File: config.mk
export PLATFORM = ihp-sg13g2
export DESIGN_NAME = add_accumulator
export DESIGN_NICKNAME = d
export VERILOG_FILES = /design/src/rtl/add_acc_pkg.sv /design/src/rtl/ripple_adder_n.sv /design/src/rtl/add_accumulator.sv
export SDC_FILE = /design/constraint.sdc
export NUM_CORES = 1
export LEC_CHECK = 0
export BUFFER_PORTS_ARGS = -buffer_cell sg13g2_buf_2
export CORE_ASPECT_RATIO = 0.8
export CORE_MARGIN = 20
export CORE_UTILIZATION = 39
export CTS_CLUSTER_SIZE = 7
export DETAILED_ROUTE_END_ITERATION = 7
export PLACE_DENSITY = 0.71
export REMOVE_ABC_BUFFERS = 1
export SYNTH_ARGS = -nofsm -noshare
export SYNTH_HDL_FRONTEND = slang
export SYNTH_SLANG_ARGS = --single-unit
File: constraint.sdc
create_clock -name clk -period 1.86 [get_ports clk]
set_clock_uncertainty 0.2 [all_clocks]
set_input_delay 0.093 -clock clk [delete_from_list [all_inputs] [get_ports clk]]
set_output_delay 0.093 -clock clk [all_outputs]
set_load 0.02 [all_outputs]
File: src/rtl/add_acc_pkg.sv
// Shared definitions for the add_accumulator stage: FSM encoding and default widths.
package add_acc_pkg;

  localparam int unsigned ACC_N_DEF     = 8;
  localparam int unsigned ACC_CNT_W_DEF = 4;

  typedef enum logic [1:0] {
    IDLE = 2'd0,
    ACC  = 2'd1,
    HOLD = 2'd2
  } acc_state_e;

endpackage

File: src/rtl/ripple_adder_n.sv
// N-bit ripple-carry adder built from chained full-adder cells; purely combinational.
module ripple_adder_n #(
  parameter int N = 8
) (
  input  logic [N-1:0] a,
  input  logic [N-1:0] b,
  input  logic         cin,
  output logic [N-1:0] sum,
  output logic         cout
);

  logic [N:0] c;

  assign c[0] = cin;

  for (genvar i = 0; i < N; i++) begin : g_fa
    assign sum[i]  = a[i] ^ b[i] ^ c[i];
    assign c[i+1]  = (a[i] & b[i]) | (c[i] & (a[i] ^ b[i]));
  end

  assign cout = c[N];

endmodule

File: src/rtl/add_accumulator.sv
// Packet accumulation stage: sums a valid/ready operand stream and presents
// sum, sticky carry and saturating beat count as one back-pressurable result beat.
module add_accumulator
  import add_acc_pkg::*;
#(
  parameter int N     = ACC_N_DEF,
  parameter int CNT_W = ACC_CNT_W_DEF
) (
  input  logic             clk,
  input  logic             rst_n,
  input  logic             in_valid,
  output logic             in_ready,
  input  logic [N-1:0]     in_data,
  input  logic             in_last,
  output logic             out_valid,
  input  logic             out_ready,
  output logic [N-1:0]     out_sum,
  output logic             out_carry,
  output logic [CNT_W-1:0] out_count
);

  acc_state_e       state_q, state_d;
  logic [N-1:0]     acc_q, acc_d;
  logic             carry_q, carry_d;
  logic [CNT_W-1:0] count_q, count_d;
  logic             init_q;

  logic [N-1:0]     add_sum;
  logic             add_cout;
  logic             hold;
  logic             accept;

  ripple_adder_n #(.N(N)) u_adder (
    .a    (acc_q),
    .b    (in_data),
    .cin  (1'b0),
    .sum  (add_sum),
    .cout (add_cout)
  );

  assign hold   = (state_q == HOLD);
  // init_q keeps in_ready low until the first clock after reset release
  assign in_ready = init_q & ~hold;
  assign accept   = in_valid & in_ready;

  always_comb begin
    state_d = state_q;
    acc_d   = acc_q;
    carry_d = carry_q;
    count_d = count_q;
    case (state_q)
      IDLE: begin
        if (accept) begin
          acc_d   = in_data;
          carry_d = 1'b0;
          count_d = CNT_W'(1);
          state_d = in_last ? HOLD : ACC;
        end
      end
      ACC: begin
        if (accept) begin
          acc_d   = add_sum;
          carry_d = carry_q | add_cout;
          count_d = (count_q == '1) ? count_q : count_q + CNT_W'(1);
          if (in_last) state_d = HOLD;
        end
      end
      HOLD: begin
        if (out_ready) begin
          acc_d   = '0;
          carry_d = 1'b0;
          count_d = '0;
          state_d = IDLE;
        end
      end
      default: begin
        acc_d   = '0;
        carry_d = 1'b0;
        count_d = '0;
        state_d = IDLE;
      end
    endcase
  end

  always_ff @(posedge clk or negedge rst_n) begin
    if (!rst_n) begin
      state_q <= IDLE;
      acc_q   <= '0;
      carry_q <= 1'b0;
      count_q <= '0;
      init_q  <= 1'b0;
    end else begin
      state_q <= state_d;
      acc_q   <= acc_d;
      carry_q <= carry_d;
      count_q <= count_d;
      init_q  <= 1'b1;
    end
  end

  // Outputs are forced to zero outside HOLD so monitors can sample freely
  assign out_valid = hold;
  assign out_sum   = hold ? acc_q : '0;
  assign out_carry = hold & carry_q;
  assign out_count = hold ? count_q : '0;

endmodule

File: ihp-sg13g2_excerpts/config.mk
# Some lines of ihp-sg13g2/config.mk
# The design's config.mk overrides what is set with ?=.
export DONT_USE_CELLS += \
sg13g2_lgcp_1 \
sg13g2_sighold \
sg13g2_slgcp_1 \
sg13g2_dfrbp_2
export IO_PLACER_V ?= Metal2
export IO_PLACER_H ?= Metal3
export CORE_MARGIN ?= 17.5
export PLACE_DENSITY ?= 0.65
export MIN_ROUTING_LAYER    ?= Metal2
export MAX_ROUTING_LAYER    ?= Metal5
File: ihp-sg13g2_excerpts/tech.lef
# Some lines of ihp-sg13g2/lef/sg13g2_tech.lef
LAYER Metal1
  TYPE ROUTING ;
  DIRECTION HORIZONTAL ;
  PITCH 0.42 ;
  WIDTH 0.16 ;
END Metal1
LAYER Metal2
  TYPE ROUTING ;
  DIRECTION VERTICAL ;
  PITCH 0.48 ;
  WIDTH 0.20 ;
END Metal2
LAYER Metal3
  TYPE ROUTING ;
  DIRECTION HORIZONTAL ;
  PITCH 0.42 ;
  WIDTH 0.20 ;
END Metal3
LAYER Metal4
  TYPE ROUTING ;
  DIRECTION VERTICAL ;
  PITCH 0.48 ;
  WIDTH 0.20 ;
END Metal4
LAYER Metal5
  TYPE ROUTING ;
  DIRECTION HORIZONTAL ;
  PITCH 0.42 ;
  WIDTH 0.20 ;
END Metal5
# Some lines of ihp-sg13g2/lef/sg13g2_stdcell.lef
SITE CoreSite
  CLASS CORE ;
  SIZE 0.48 BY 3.78 ;
END CoreSite
File: ihp-sg13g2_excerpts/setRC.tcl
# Some lines of ihp-sg13g2/setRC.tcl
# Resistance in kohm and capacitance in pF, per um of wire. Final timing uses extracted values instead.
set_layer_rc -layer Metal2 -resistance 2.53519E-03 -capacitance 1.69121E-04
set_layer_rc -layer Metal3 -resistance 1.54329E-03 -capacitance 1.82832E-04
set_layer_rc -layer Metal4 -resistance 6.31424E-04 -capacitance 1.66454E-04
set_layer_rc -layer Metal5 -resistance 6.84051E-04 -capacitance 8.57431E-05
set_wire_rc -signal -resistance 2.07259E-03 -capacitance 1.73072E-04
set_wire_rc -clock -resistance 2.48603E-03 -capacitance 1.44812E-04
File: ihp-sg13g2_excerpts/cells.lib
/* Parts of the Liberty data used for synthesis and timing (excerpt, values as in the source).
   Cells: for some kinds of gate, the type with the most total area after synthesis (run 1). It also
   covers part of the worst setup path after synthesis (run 1). Some of that path's arcs have their
   delay table, with only the index points near the path's slews and loads. Everything else is left
   out. */
/* ihp-sg13g2/lib/sg13g2_stdcell_typ_1p20V_25C.lib */
library (sg13g2_stdcell_typ_1p20V_25C) {
  delay_model : table_lookup;
  capacitive_load_unit (1,pf);
  leakage_power_unit : "1pW";
  time_unit : "1ns";
  voltage_unit : "1V";
  nom_temperature : 25;
  nom_voltage : 1.2;
  operating_conditions (sg13g2_stdcell_typ_1p20V_25C) {
    process : 1;
    temperature : 25;
    voltage : 1.2;
  }
  lu_table_template (TIMING_DELAY_7x7ds1) {
    variable_1 : input_net_transition;
    variable_2 : total_output_net_capacitance;
  }
  cell (sg13g2_a21oi_1) {
    area : 9.072;
    cell_leakage_power : 114.477;
    pin (Y) {
      direction : "output";
      function : "!((A1*A2)+B1)";
    }
    pin (A1) {
      direction : "input";
      capacitance : 0.00301392;
      rise_capacitance : 0.00298592;
      fall_capacitance : 0.00304192;
    }
    pin (A2) {
      direction : "input";
      capacitance : 0.00304949;
      rise_capacitance : 0.00309582;
      fall_capacitance : 0.00300316;
    }
    pin (B1) {
      direction : "input";
      capacitance : 0.00287829;
      rise_capacitance : 0.0029488;
      fall_capacitance : 0.00280779;
    }
  }
  cell (sg13g2_a21oi_2) {
    area : 14.5152;
    pin (Y) {
      direction : "output";
      function : "!((A1*A2)+B1)";
      timing () {
        related_pin : "A1";
        timing_sense : negative_unate;
        timing_type : combinational;
        cell_fall (TIMING_DELAY_7x7ds1) {
          index_1 ("0.0966, 0.174, 0.3294");
          index_2 ("0.001, 0.0468");
          values ( \
            "0.0637239, 0.17566", \
            "0.0806653, 0.212489", \
            "0.103948, 0.270867" \
          );
        }
      }
    }
    pin (A1) {
      direction : "input";
      capacitance : 0.00581304;
      rise_capacitance : 0.00575811;
      fall_capacitance : 0.00586796;
    }
    pin (A2) {
      direction : "input";
      capacitance : 0.00608028;
      rise_capacitance : 0.00617136;
      fall_capacitance : 0.0059892;
    }
    pin (B1) {
      direction : "input";
      capacitance : 0.00564011;
      rise_capacitance : 0.00578165;
      fall_capacitance : 0.00549856;
    }
  }
  cell (sg13g2_dfrbpq_1) {
    area : 48.9888;
    cell_leakage_power : 510.516;
    pin (Q) {
      direction : "output";
      function : "IQ";
      timing () {
        related_pin : "CLK";
        timing_sense : non_unate;
        timing_type : rising_edge;
        cell_rise (TIMING_DELAY_7x7ds1) {
          index_1 ("0.0186, 0.0966");
          index_2 ("0.001, 0.0234");
          values ( \
            "0.156312, 0.221556", \
            "0.193883, 0.259702" \
          );
        }
      }
    }
    pin (CLK) {
      direction : "input";
      capacitance : 0.00276968;
      rise_capacitance : 0.00296935;
      fall_capacitance : 0.00253673;
    }
    pin (D) {
      direction : "input";
      capacitance : 0.00141962;
      rise_capacitance : 0.00140953;
      fall_capacitance : 0.00142972;
    }
    pin (RESET_B) {
      direction : "input";
      capacitance : 0.00508666;
      rise_capacitance : 0.00509659;
      fall_capacitance : 0.00507838;
    }
    ff (IQ,IQN) {
      clear : "RESET_B'";
      clocked_on : "CLK";
      next_state : "D";
    }
  }
  cell (sg13g2_nand2_1) {
    area : 7.2576;
    cell_leakage_power : 81.2456;
    pin (Y) {
      direction : "output";
      function : "!(A*B)";
    }
    pin (A) {
      direction : "input";
      capacitance : 0.00288593;
      rise_capacitance : 0.00292764;
      fall_capacitance : 0.00284422;
    }
    pin (B) {
      direction : "input";
      capacitance : 0.00297812;
      rise_capacitance : 0.00309603;
      fall_capacitance : 0.0028602;
    }
  }
  cell (sg13g2_o21ai_1) {
    area : 9.072;
    cell_leakage_power : 126.64;
    pin (Y) {
      direction : "output";
      function : "!((A1+A2)*B1)";
      timing () {
        related_pin : "A2";
        timing_sense : negative_unate;
        timing_type : combinational;
        cell_rise (TIMING_DELAY_7x7ds1) {
          index_1 ("0.0186, 0.0966");
          index_2 ("0.001, 0.0234, 0.039");
          values ( \
            "0.0584838, 0.216364, 0.323736", \
            "0.0878974, 0.251992, 0.359716" \
          );
        }
      }
    }
    pin (A1) {
      direction : "input";
      capacitance : 0.00337155;
      rise_capacitance : 0.00346418;
      fall_capacitance : 0.00327892;
    }
    pin (A2) {
      direction : "input";
      capacitance : 0.0033406;
      rise_capacitance : 0.00352754;
      fall_capacitance : 0.00315366;
    }
    pin (B1) {
      direction : "input";
      capacitance : 0.00320963;
      rise_capacitance : 0.00329962;
      fall_capacitance : 0.00311964;
    }
  }
  cell (sg13g2_or3_1) {
    area : 12.7008;
    pin (X) {
      direction : "output";
      function : "(A+B+C)";
      timing () {
        related_pin : "A";
        timing_sense : positive_unate;
        timing_type : combinational;
        cell_fall (TIMING_DELAY_7x7ds1) {
          index_1 ("0.0186, 0.0966, 0.174");
          index_2 ("0.001, 0.0234, 0.039");
          values ( \
            "0.132965, 0.207909, 0.245782", \
            "0.159973, 0.235072, 0.273302", \
            "0.178827, 0.255109, 0.293378" \
          );
        }
      }
    }
    pin (A) {
      direction : "input";
      capacitance : 0.00259423;
      rise_capacitance : 0.00260481;
      fall_capacitance : 0.00258366;
    }
    pin (B) {
      direction : "input";
      capacitance : 0.00252763;
      rise_capacitance : 0.00256438;
      fall_capacitance : 0.00249088;
    }
    pin (C) {
      direction : "input";
      capacitance : 0.00240308;
      rise_capacitance : 0.00249939;
      fall_capacitance : 0.00230678;
    }
  }
}
# Cells and area after synthesis (run 1), for the excerpt's cell types
synth_cells_by_type:
  columns: ["cell", "n", "area_um2"]
  rows:
  - ["dfrbpq_1", 16, 783.8]
  - ["o21ai_1", 21, 190.5]
  - ["a21oi_1", 17, 154.2]
  - ["nand2_1", 19, 137.9]
  - ["a21oi_2", 3, 43.5]
  - ["or3_1", 2, 25.4]
  - ["other types (18)", 105, 972.3]
  - ["all cells", 183, 2307.7]

# Worst setup path after synthesis (run 1), arc by arc
# OpenSTA, ideal clock, no wires.
synth_launch:
  path_kind: "reg-to-reg"
  launch_clock_arrival_ns: 0.0000
synth_path_arcs:
  columns: ["cell", "pins", "edges", "input_transition_ns", "load_pF", "arc_delay_ns"]
  rows:
  - ["dfrbpq_1", "CLK->Q", "rise->rise", 0.0000, 0.0208, 0.2048]
  - ["a21oi_2", "A2->Y", "rise->fall", 0.0930, 0.0093, 0.0867]
  - ["o21ai_1", "A2->Y", "fall->rise", 0.0536, 0.0218, 0.2208]
  - ["a21oi_2", "A1->Y", "rise->fall", 0.2469, 0.0120, 0.1272]
  - ["or3_1", "A->X", "fall->fall", 0.0905, 0.0090, 0.1845]
  - ["a21oi_2", "A2->Y", "fall->rise", 0.0522, 0.0120, 0.0958]
  - ["a21oi_1", "A2->Y", "rise->fall", 0.0812, 0.0030, 0.0757]
  - ["a221oi_1", "B2->Y", "fall->rise", 0.0446, 0.0014, 0.1206]
synth_capture:
  arrival_time_ns: 1.1160
  required_ns: 1.5218
  path_slack_ns: 0.4058

==> results of run 1 <==
-- through the flow --
| step | setup slack, ns | total power [mW] | hold WS (ns) |
|---|---|---|---|
| after floorplan | 0.240 | 0.996 | -0.0203 |
| after detailed placement | 0.332 | 1.14 | 0.0734 |
| after global routing | 0.147 | 1.42 | 0.0785 |
| after CTS | 0.246 | 1.33 | 0.0555 |
| final | 0.242 | 1.34 | 0.0573 |
| after global placement | 0.324 | 1.13 | 0.0685 |
-- state kept, by name, summed over array words and instances (netlist names) --
signal   flops
count_q      4
state_q      2
carry_q      1
acc_q        8
init_q       1
-- worst register-to-register path, delay by kind of cell (launching register included) --
family / cells / stage delay (ns)
AOI/OAI and AO/OA: 3 / 0.47
buffers and inverters: 2 / 0.40
DFF: 1 / 0.25
and+or+nand+nor: 1 / 0.10
-- how the worst max path moves through the flow --
| stage | slack, ns | end | startpoint |
|---|---|---|---|
| 2_1_floorplan | 0.24 | acc_q[3] | state_q[1] |
| 3_3_place_gp | 0.32 | count_q[0] | state_q[1] |
| 3_5_place_dp | 0.33 | count_q[0] | state_q[1] |
| 4_1_cts | 0.25 | acc_q[4] | in_data[0] |
| 5_1_grt | 0.15 | acc_q[4] | in_data[0] |
| 6_report | 0.24 | acc_q[4] | in_data[0] |
-- Yosys cell counts (2+ instances only) --
| cell | count |
|---|---|
| nand4_1 | 7 |
| nor2_1 | 17 |
| mux2_1 | 3 |
| a221oi_1 | 4 |
| a21o_1 | 9 |
| nand2_1 | 19 |
| dfrbpq_1 | 16 |
| nand3_1 | 14 |
| buf_2 | 2 |
| a22oi_1 | 5 |
| or2_1 | 2 |
| a21oi_2 | 3 |
| buf_1 | 5 |
| inv_1 | 13 |
| and2_1 | 7 |
| nor3_1 | 12 |
| or3_1 | 2 |
| o21ai_1 | 21 |
| a21oi_1 | 17 |
-- layer usage --
layer,GRT usage,wire [um],vias to the layer above
Metal3,0.0978,2630,32
Metal1,-,-,778
Metal5,0,0,-
Metal4,0,143,0
Metal2,0.121,2460,673
-- area by class of cell --
cell class,instances,area share
clock buffer,5,0.0250
timing repair buffer,57,0.197
inverter,13,0.0244
multi-input combinational,146,0.480
sequential,16,0.271
tie,1,0.00250
-- what timing repair did --
action / in CTS / in global routing
hold endpoints to repair: 15 / 0
resized for setup: 0 / 0
hold buffers: 12 / 0
-- cell families after synthesis --
family          count (synthesis)  synth area share
simple gates                   84             0.313
other cells                     1           0.00314
buf+inv                        20            0.0542
flops                          16             0.340
compound gates                 59             0.266
mux                             3            0.0236
-- report_power, final --
| group | switching (mW) | internal [mW] |
|---|---|---|
| logic | 0.263 | 0.196 |
| clock network | 0.0837 | 0.0985 |
| registers | 0.0942 | 0.602 |
==> impl_metrics.tcl, run 1 <==
set metrics [dict create \
    status "complete, no violations" \
    period_minus_slack_ns 1.62 \
    critPathCaptureType "register" \
    worst-path-stages 9 \
    synth-main-ff-cell "dfrbpq_1" \
    drtPass1Iterations 4 \
    synthDominantCellAreaShare 0.340 \
    grt_max_degree 9 \
    critPathBufInv 2 \
    reg2reg_depth 6 \
    grt_pass1_vias 1439 \
    io_pins 28 \
    yosysUniqueCellTypes 24 \
    drcViolationCount 0 \
    hold_start "in_valid" \
    core-area_mm2 0.00549 \
    ant_nets 0 \
    htree_levels 2 \
    instances_no_fill 238 \
    cts_tree "built" \
    clk_latency_ns 0.19 \
    crit_slowest_cell "dlygate4sd3_1" \
    crit_required_ns 1.72 \
    wl_per_cell_um 22.0 \
    postCtsSetupBuffers 0 \
    p_leak_nw 174 \
    worst_pin_slew_ns 0.341 \
    crit_chain "dlygate4sd3_1 > buf_2 > nand3_1 > a221oi_1 > o21ai_1 > mux2_1 > a21oi_1 > a21o_1 > o21ai_1" \
    multiInputGateArea_mm2 0.00139 \
    grtUsageTotal 0.0541 \
    final_nets 253 \
    netlist_top_cells_area "dfrbpq_1 34%, o21ai_1 8.3%, a21oi_1 6.7%" \
    rrSetupSlack_ns 0.31 \
    overflow 0 \
    ctsLongestPathBuffers 2 \
    slew_violations 0 \
    cts.clk_slew.worst_paths_ns 0.04 \
    avgViaCountPerCell 6.23 \
    path_common_cell "o21ai_1" \
    worstHoldEndpoint "carry_q" \
    grt_pass1_wl_um 8550 \
    placed_area_mm2 0.00263 \
    critPathKind "in -> reg" \
    port-buffer-count 27 \
    setup_viol 0 \
    slew_headroom 0.864 \
    synth_cells 183 \
    setup_tns_ns 0 \
    crit_fanout 5 \
    start_util 0.420 \
    root_buffer "buf_4" \
    clock-sinks 16 \
    dieWidth_um 126 \
    insertedDiodeCount 0 \
    placed_cells 221 \
    drv_fanout 0 \
    area_growth_pct 25.6 \
    ir_drop_mv 2.65 \
    critPathTopFamily "compound AO/OA/AOI/OAI gates" \
    mostFrequentLayoutCells "27 x buf_2, 21 x o21ai_1, 19 x nand2_1" \
    fin_area_mm2 0.00290 \
    yosys_warnings 1 \
    power.density_mw_per_mm2 461 \
    vias 1483 \
    postSynthAreaPerCell_um2 12.6 \
    die_area_mm2 0.0137 \
    ys_ff_latch 16 \
    seq_area_frac_synth 0.340 \
    fin_crit_sh 0.870 \
    drive_gt1_frac 0.147 \
    worst_ep_arrival_time_ns 1.48 \
    worst_path_largest_cell_delay_ns 0.35 \
    totalWireLength_um 5230 \
    timing.rr.start "state_q[1]" \
    max_freq_ghz 0.618 \
    hold_viol 0 \
    grt_antenna_before_repair 0 \
    die_height_um 109 \
    taps 0 \
    numCtsBuffers 5 \
    rsz0062_at_grt "false" \
    final_common_cell "buf_2" \
    fillCellCount 337 \
    startpoint_type "primary input" \
    seq_area_um2 784 \
    post-route-util 0.528 \
    gp_congestion 0.496 \
    syn-cell-area_mm2 0.00231 \
    dp_hpwl_um 4040 \
    yosys.area.top_type "dfrbpq_1" \
    hold_depth 4 \
    placementRows 17 \
    reg2reg_to "count_q[0]" \
    drt-initial-drc-count 101 \
    min_path_type "in -> reg" \
    max-cap-violations 0 \
]
No activity file was read; power rests on OpenSTA's default activity.
==> run 2, diff against run 1 <==
==> constraint.sdc (replaced) <==
create_clock -name clk -period 2.1 [get_ports clk]
set_clock_uncertainty 0.2 [all_clocks]
set_input_delay 0.105 -clock clk [delete_from_list [all_inputs] [get_ports clk]]
set_output_delay 0.105 -clock clk [all_outputs]
set_load 0.02 [all_outputs]
==> impl_metrics.tcl, run 2 (synthesis gave the netlist of run 1 again) <==
set metrics [dict create \
    overflow 0 \
    htree_levels 2 \
    drt-initial-drc-count 104 \
    totalWireLength_um 5420 \
    timing.rr.start "acc_q[0]" \
    crit_required_ns 1.95 \
    gp_congestion 0.491 \
    grt_util_metal2 0.139 \
    dieWidth_um 126 \
    drv_fanout 0 \
    drtPass1Iterations 4 \
    cts.clk_slew.worst_paths_ns 0.04 \
    worst_pin_slew_ns 0.334 \
    slew_violations 0 \
    slew_headroom 0.867 \
    drcViolationCount 0 \
    die_height_um 109 \
    vias 1455 \
    grt_util_metal3 0.0913 \
    largest_reg_flops 8 \
    rsz0062_at_grt "false" \
    insertedDiodeCount 0 \
    startpoint_type "primary input" \
    min_path_type "in -> reg" \
    fin_crit_sh 0.835 \
    rrSetupSlack_ns 0.44 \
    ir_drop_mv 2.48 \
    io_pins 28 \
    critPathCaptureType "register" \
    max-cap-violations 0 \
    area_growth_pct 24.0 \
    setup_tns_ns 0 \
    fin_area_mm2 0.00286 \
    status "complete, no violations" \
    final_nets 248 \
    placed_cells 216 \
    worstHoldEndpoint "carry_q" \
    power.density_mw_per_mm2 412 \
    hold_start "in_valid" \
    final_common_cell "buf_2" \
    critPathKind "in -> reg" \
    clk_latency_ns 0.19 \
    placementRows 17 \
    grt_pass1_vias 1469 \
    grtUsageTotal 0.0563 \
    numCtsBuffers 5 \
    mostFrequentLayoutCells "27 x buf_2, 21 x o21ai_1, 19 x nand2_1" \
    p_leak_nw 176 \
    hold_depth 3 \
    max_freq_ghz 0.570 \
    ctsLongestPathBuffers 2 \
    grt_pass1_wl_um 8910 \
    reg2reg_depth 7 \
    drive_gt1_frac 0.150 \
    largest_registers "acc_q: 8 flops, count_q: 4 flops, state_q: 2 flops" \
    clock-sinks 16 \
    ctsResizeCount 0 \
    top_register "acc_q" \
    dp_hpwl_um 4100 \
    grt_antenna_before_repair 0 \
    wl_per_cell_um 23.3 \
    port-buffer-count 27 \
    worst_ep_arrival_time_ns 1.60 \
    grt_max_degree 9 \
    avgViaCountPerCell 6.24 \
    placed_area_mm2 0.00259 \
    die_area_mm2 0.0137 \
    setup_viol 0 \
    metal4_usage 0 \
    start_util 0.420 \
    crit_fanout 6 \
    taps 0 \
    top_usage_layer "Metal2" \
    hold_viol 0 \
    reg2reg_to "carry_q" \
    core-area_mm2 0.00549 \
    instances_no_fill 233 \
    ant_nets 0 \
    period_minus_slack_ns 1.75 \
    power.total_mw 1.18 \
    cts_tree "built" \
    root_buffer "buf_4" \
]
[run 2: cell count changes in the layout (fill, tap and decap cells not counted), sizes merged]
cell	delta
buf	-5
[run 2: worst max path at each step]
stage,from,endpoint,cells past startpoint,slack (ns)
after floorplan,state_q[1],acc_q[3],6,0.48
after global placement,acc_q[0],acc_q[4],7,0.51
after detailed placement,acc_q[0],acc_q[7],7,0.46
after CTS,in_data[0],acc_q[7],9,0.35
after global routing,in_data[0],acc_q[6],9,0.22
final,in_data[0],carry_q,9,0.35
[run 2: per-layer routing]
metal	share of wire	wire [um]
Metal4	0.027	147
Metal5	0	0
Metal3	0.46	2520
Metal2	0.51	2760
[run 2: timing repair]
action                    4_1_cts  5_1_grt
hold endpoints to repair       12        0
hold buffers                   12        0
setup buffers                   0        0
[run 2: area by class of cell]
cell class | count | area, um2
Inverter | 13 | 70.8
Timing Repair Buffer | 52 | 535
Fill cell | 344 | 2630
Tie cell | 1 | 7.26
Sequential cell | 16 | 784
Clock buffer | 5 | 72.6
Multi-Input combinational cell | 146 | 1390
[run 2: power by group]
group | total [mW] | switching (mW) | internal [mW]
clock | 0.162 | 0.0747 | 0.0872
combinational | 0.406 | 0.237 | 0.169
sequential | 0.612 | 0.0790 | 0.533
total | 1.18 | 0.391 | 0.789
[run 2: through the flow]
stage | hold WS (ns) | utilization | setup WS [ns]
after floorplan | -0.00833 | - | 0.480
after global placement | 0.0811 | 0.472 | 0.511
after detailed placement | 0.0817 | 0.472 | 0.459
after CTS | 0.00590 | 0.521 | 0.353
after global routing | 0.0171 | 0.521 | 0.220
final | 0.0159 | 0.521 | 0.346
[run 2: critical path, cell delays in order]
cell	delay, ns
dlygate4sd3_1	0.34
buf_2	0.10
a21oi_2	0.08
o21ai_1	0.29
a21oi_2	0.16
or3_1	0.20
a21oi_2	0.11
a21oi_1	0.09
a221oi_1	0.13
==> run 3, diff against run 2 <==
==> constraint.sdc (replaced) <==
create_clock -name clk -period 1.7 [get_ports clk]
set_clock_uncertainty 0.2 [all_clocks]
set_input_delay 0.085 -clock clk [delete_from_list [all_inputs] [get_ports clk]]
set_output_delay 0.085 -clock clk [all_outputs]
set_load 0.02 [all_outputs]
==> impl_metrics.tcl, run 3 (synthesis gave the netlist of run 1 again) <==
set metrics [dict create \
    insertedDiodeCount 0 \
    die_area_mm2 0.0137 \
    crit_fanout 5 \
    overflow 0 \
    max-cap-violations 0 \
    grt_max_degree 9 \
    slew_violations 0 \
    drt-initial-drc-count 126 \
    worst_ep_arrival_time_ns 1.47 \
    startpoint_type "primary input" \
    holdWs_ns 0.103 \
    setup_viol 0 \
    die_height_um 109 \
    area_growth_pct 29.2 \
    drtPass1Iterations 4 \
    min_path_type "reg -> reg" \
    clock-sinks 16 \
    grtUsageTotal 0.0531 \
    fillCellCount 331 \
    root_buffer "buf_4" \
    fin_crit_sh 0.953 \
    pre_cts_slack_ns 0.165 \
    numCtsBuffers 5 \
    wl_per_cell_um 21.8 \
    htree_levels 2 \
    final_nets 260 \
    setup_slack_ns 0.0801 \
    placed_cells 219 \
    placementRows 17 \
    start_util 0.420 \
    p_leak_nw 171 \
    clk_latency_ns 0.18 \
    power.density_mw_per_mm2 497 \
    mostFrequentLayoutCells "29 x buf_2, 21 x o21ai_1, 21 x buf_1" \
    ir_drop_mv 4.62 \
    drcViolationCount 0 \
    largest_registers "acc_q: 8 flops, count_q: 4 flops, state_q: 2 flops" \
    wl_metal2_um 2530 \
    ant_nets 0 \
    grt_pass1_vias 1434 \
    instances_no_fill 245 \
    power.total_mw 1.48 \
    worst_pin_slew_ns 0.307 \
    core-area_mm2 0.00549 \
    grt_pass1_wl_um 8460 \
    ctsLongestPathBuffers 2 \
    drive_gt1_frac 0.159 \
    final_common_cell "buf_2" \
    wl_metal4_um 223 \
    slew_headroom 0.877 \
    hold_viol 0 \
    dr_wl_metal3_um 2590 \
    io_pins 28 \
    status "complete, no violations" \
    cts_tree "built" \
    grt_antenna_before_repair 0 \
    taps 0 \
    top_register "acc_q" \
    period_minus_slack_ns 1.62 \
    crit_required_ns 1.55 \
    totalWireLength_um 5340 \
    critPathCaptureType "register" \
    dieWidth_um 126 \
    cts.clk_slew.worst_paths_ns 0.03 \
    gp_congestion 0.499 \
    port-buffer-count 27 \
    vias 1532 \
    avgViaCountPerCell 6.25 \
    drv_fanout 0 \
    largest_reg_flops 8 \
    max_freq_ghz 0.617 \
    dp_hpwl_um 4060 \
    critPathKind "in -> reg" \
]
run 3: cell count changes in the layout (fill, tap and decap cells not counted):
cell           delta
buf_2             +2
buf_8             +1
dlygate4sd3_1     +1
buf_1             +8
a21oi_2           +1
a21oi_1           -1
run 3: per-stage QoR:
| stage | setup TNS, ns | utilization | area [um2] |
|---|---|---|---|
| 6_report | 0 | 0.543 | 2980 |
| 2_1_floorplan | 0 | - | 2250 |
| 4_1_cts | 0 | 0.531 | 2920 |
| 3_3_place_gp | 0 | 0.480 | 2630 |
| 3_5_place_dp | 0 | 0.480 | 2630 |
| 5_1_grt | -0.0102 | 0.543 | 2980 |
run 3: final cells by class:
| type | instances | area, um2 | area share |
|---|---|---|---|
| multi-input cells | 146 | 1400 | 0.468 |
| flip-flops and latches | 16 | 784 | 0.263 |
| repair buffers | 64 | 651 | 0.218 |
| clock buffers | 5 | 72.6 | 0.0243 |
| inverters | 13 | 70.8 | 0.0237 |
| tie cells | 1 | 7.26 | 0.00243 |
run 3: where the power goes:
part / switching, mW / internal (mW)
Sequential: 0.0961 / 0.658
Combinational: 0.306 / 0.230
Clock: 0.0852 / 0.108
run 3: layer usage:
metal / track usage / up-vias / share of wire
Metal1: - / 792 / -
Metal4: 0 / 0 / 0.042
Metal5: 0 / - / 0
Metal2: 0.120 / 687 / 0.47
Metal3: 0.0947 / 53 / 0.48
run 3: critical path, stage by stage:
cell and delay, ns:
dlygate4sd3_1 0.34, buf_2 0.10, nand3_1 0.14, a221oi_1 0.26, o21ai_1 0.16, mux2_1 0.17, a21oi_1 0.06, a21o_1 0.12
o21ai_1 0.04
run 3: final timing paths:
| check | from | to | slack [ns] | cells past startpoint |
|---|---|---|---|---|
| min in group asynchronous | rst_n | acc_q[1] | 0.25 | 2 |
| hold / removal | count_q[1] | count_q[1] | 0.10 | 2 |
| hold reg to reg | count_q[1] | count_q[1] | 0.10 | 2 |
| setup / recovery | in_data[0] | acc_q[4] | 0.08 | 9 |
| setup reg to reg | acc_q[1] | acc_q[4] | 0.17 | 7 |
| max in group asynchronous | rst_n | carry_q | 0.76 | 3 |
run 3: what timing repair did:
item / CTS / global route
hold buffers: 13 / 0
endpoints found under the setup margin: 0 / 9
setup buffers: 0 / 8
resized for setup: 0 / 1
hold endpoints to repair: 13 / 0
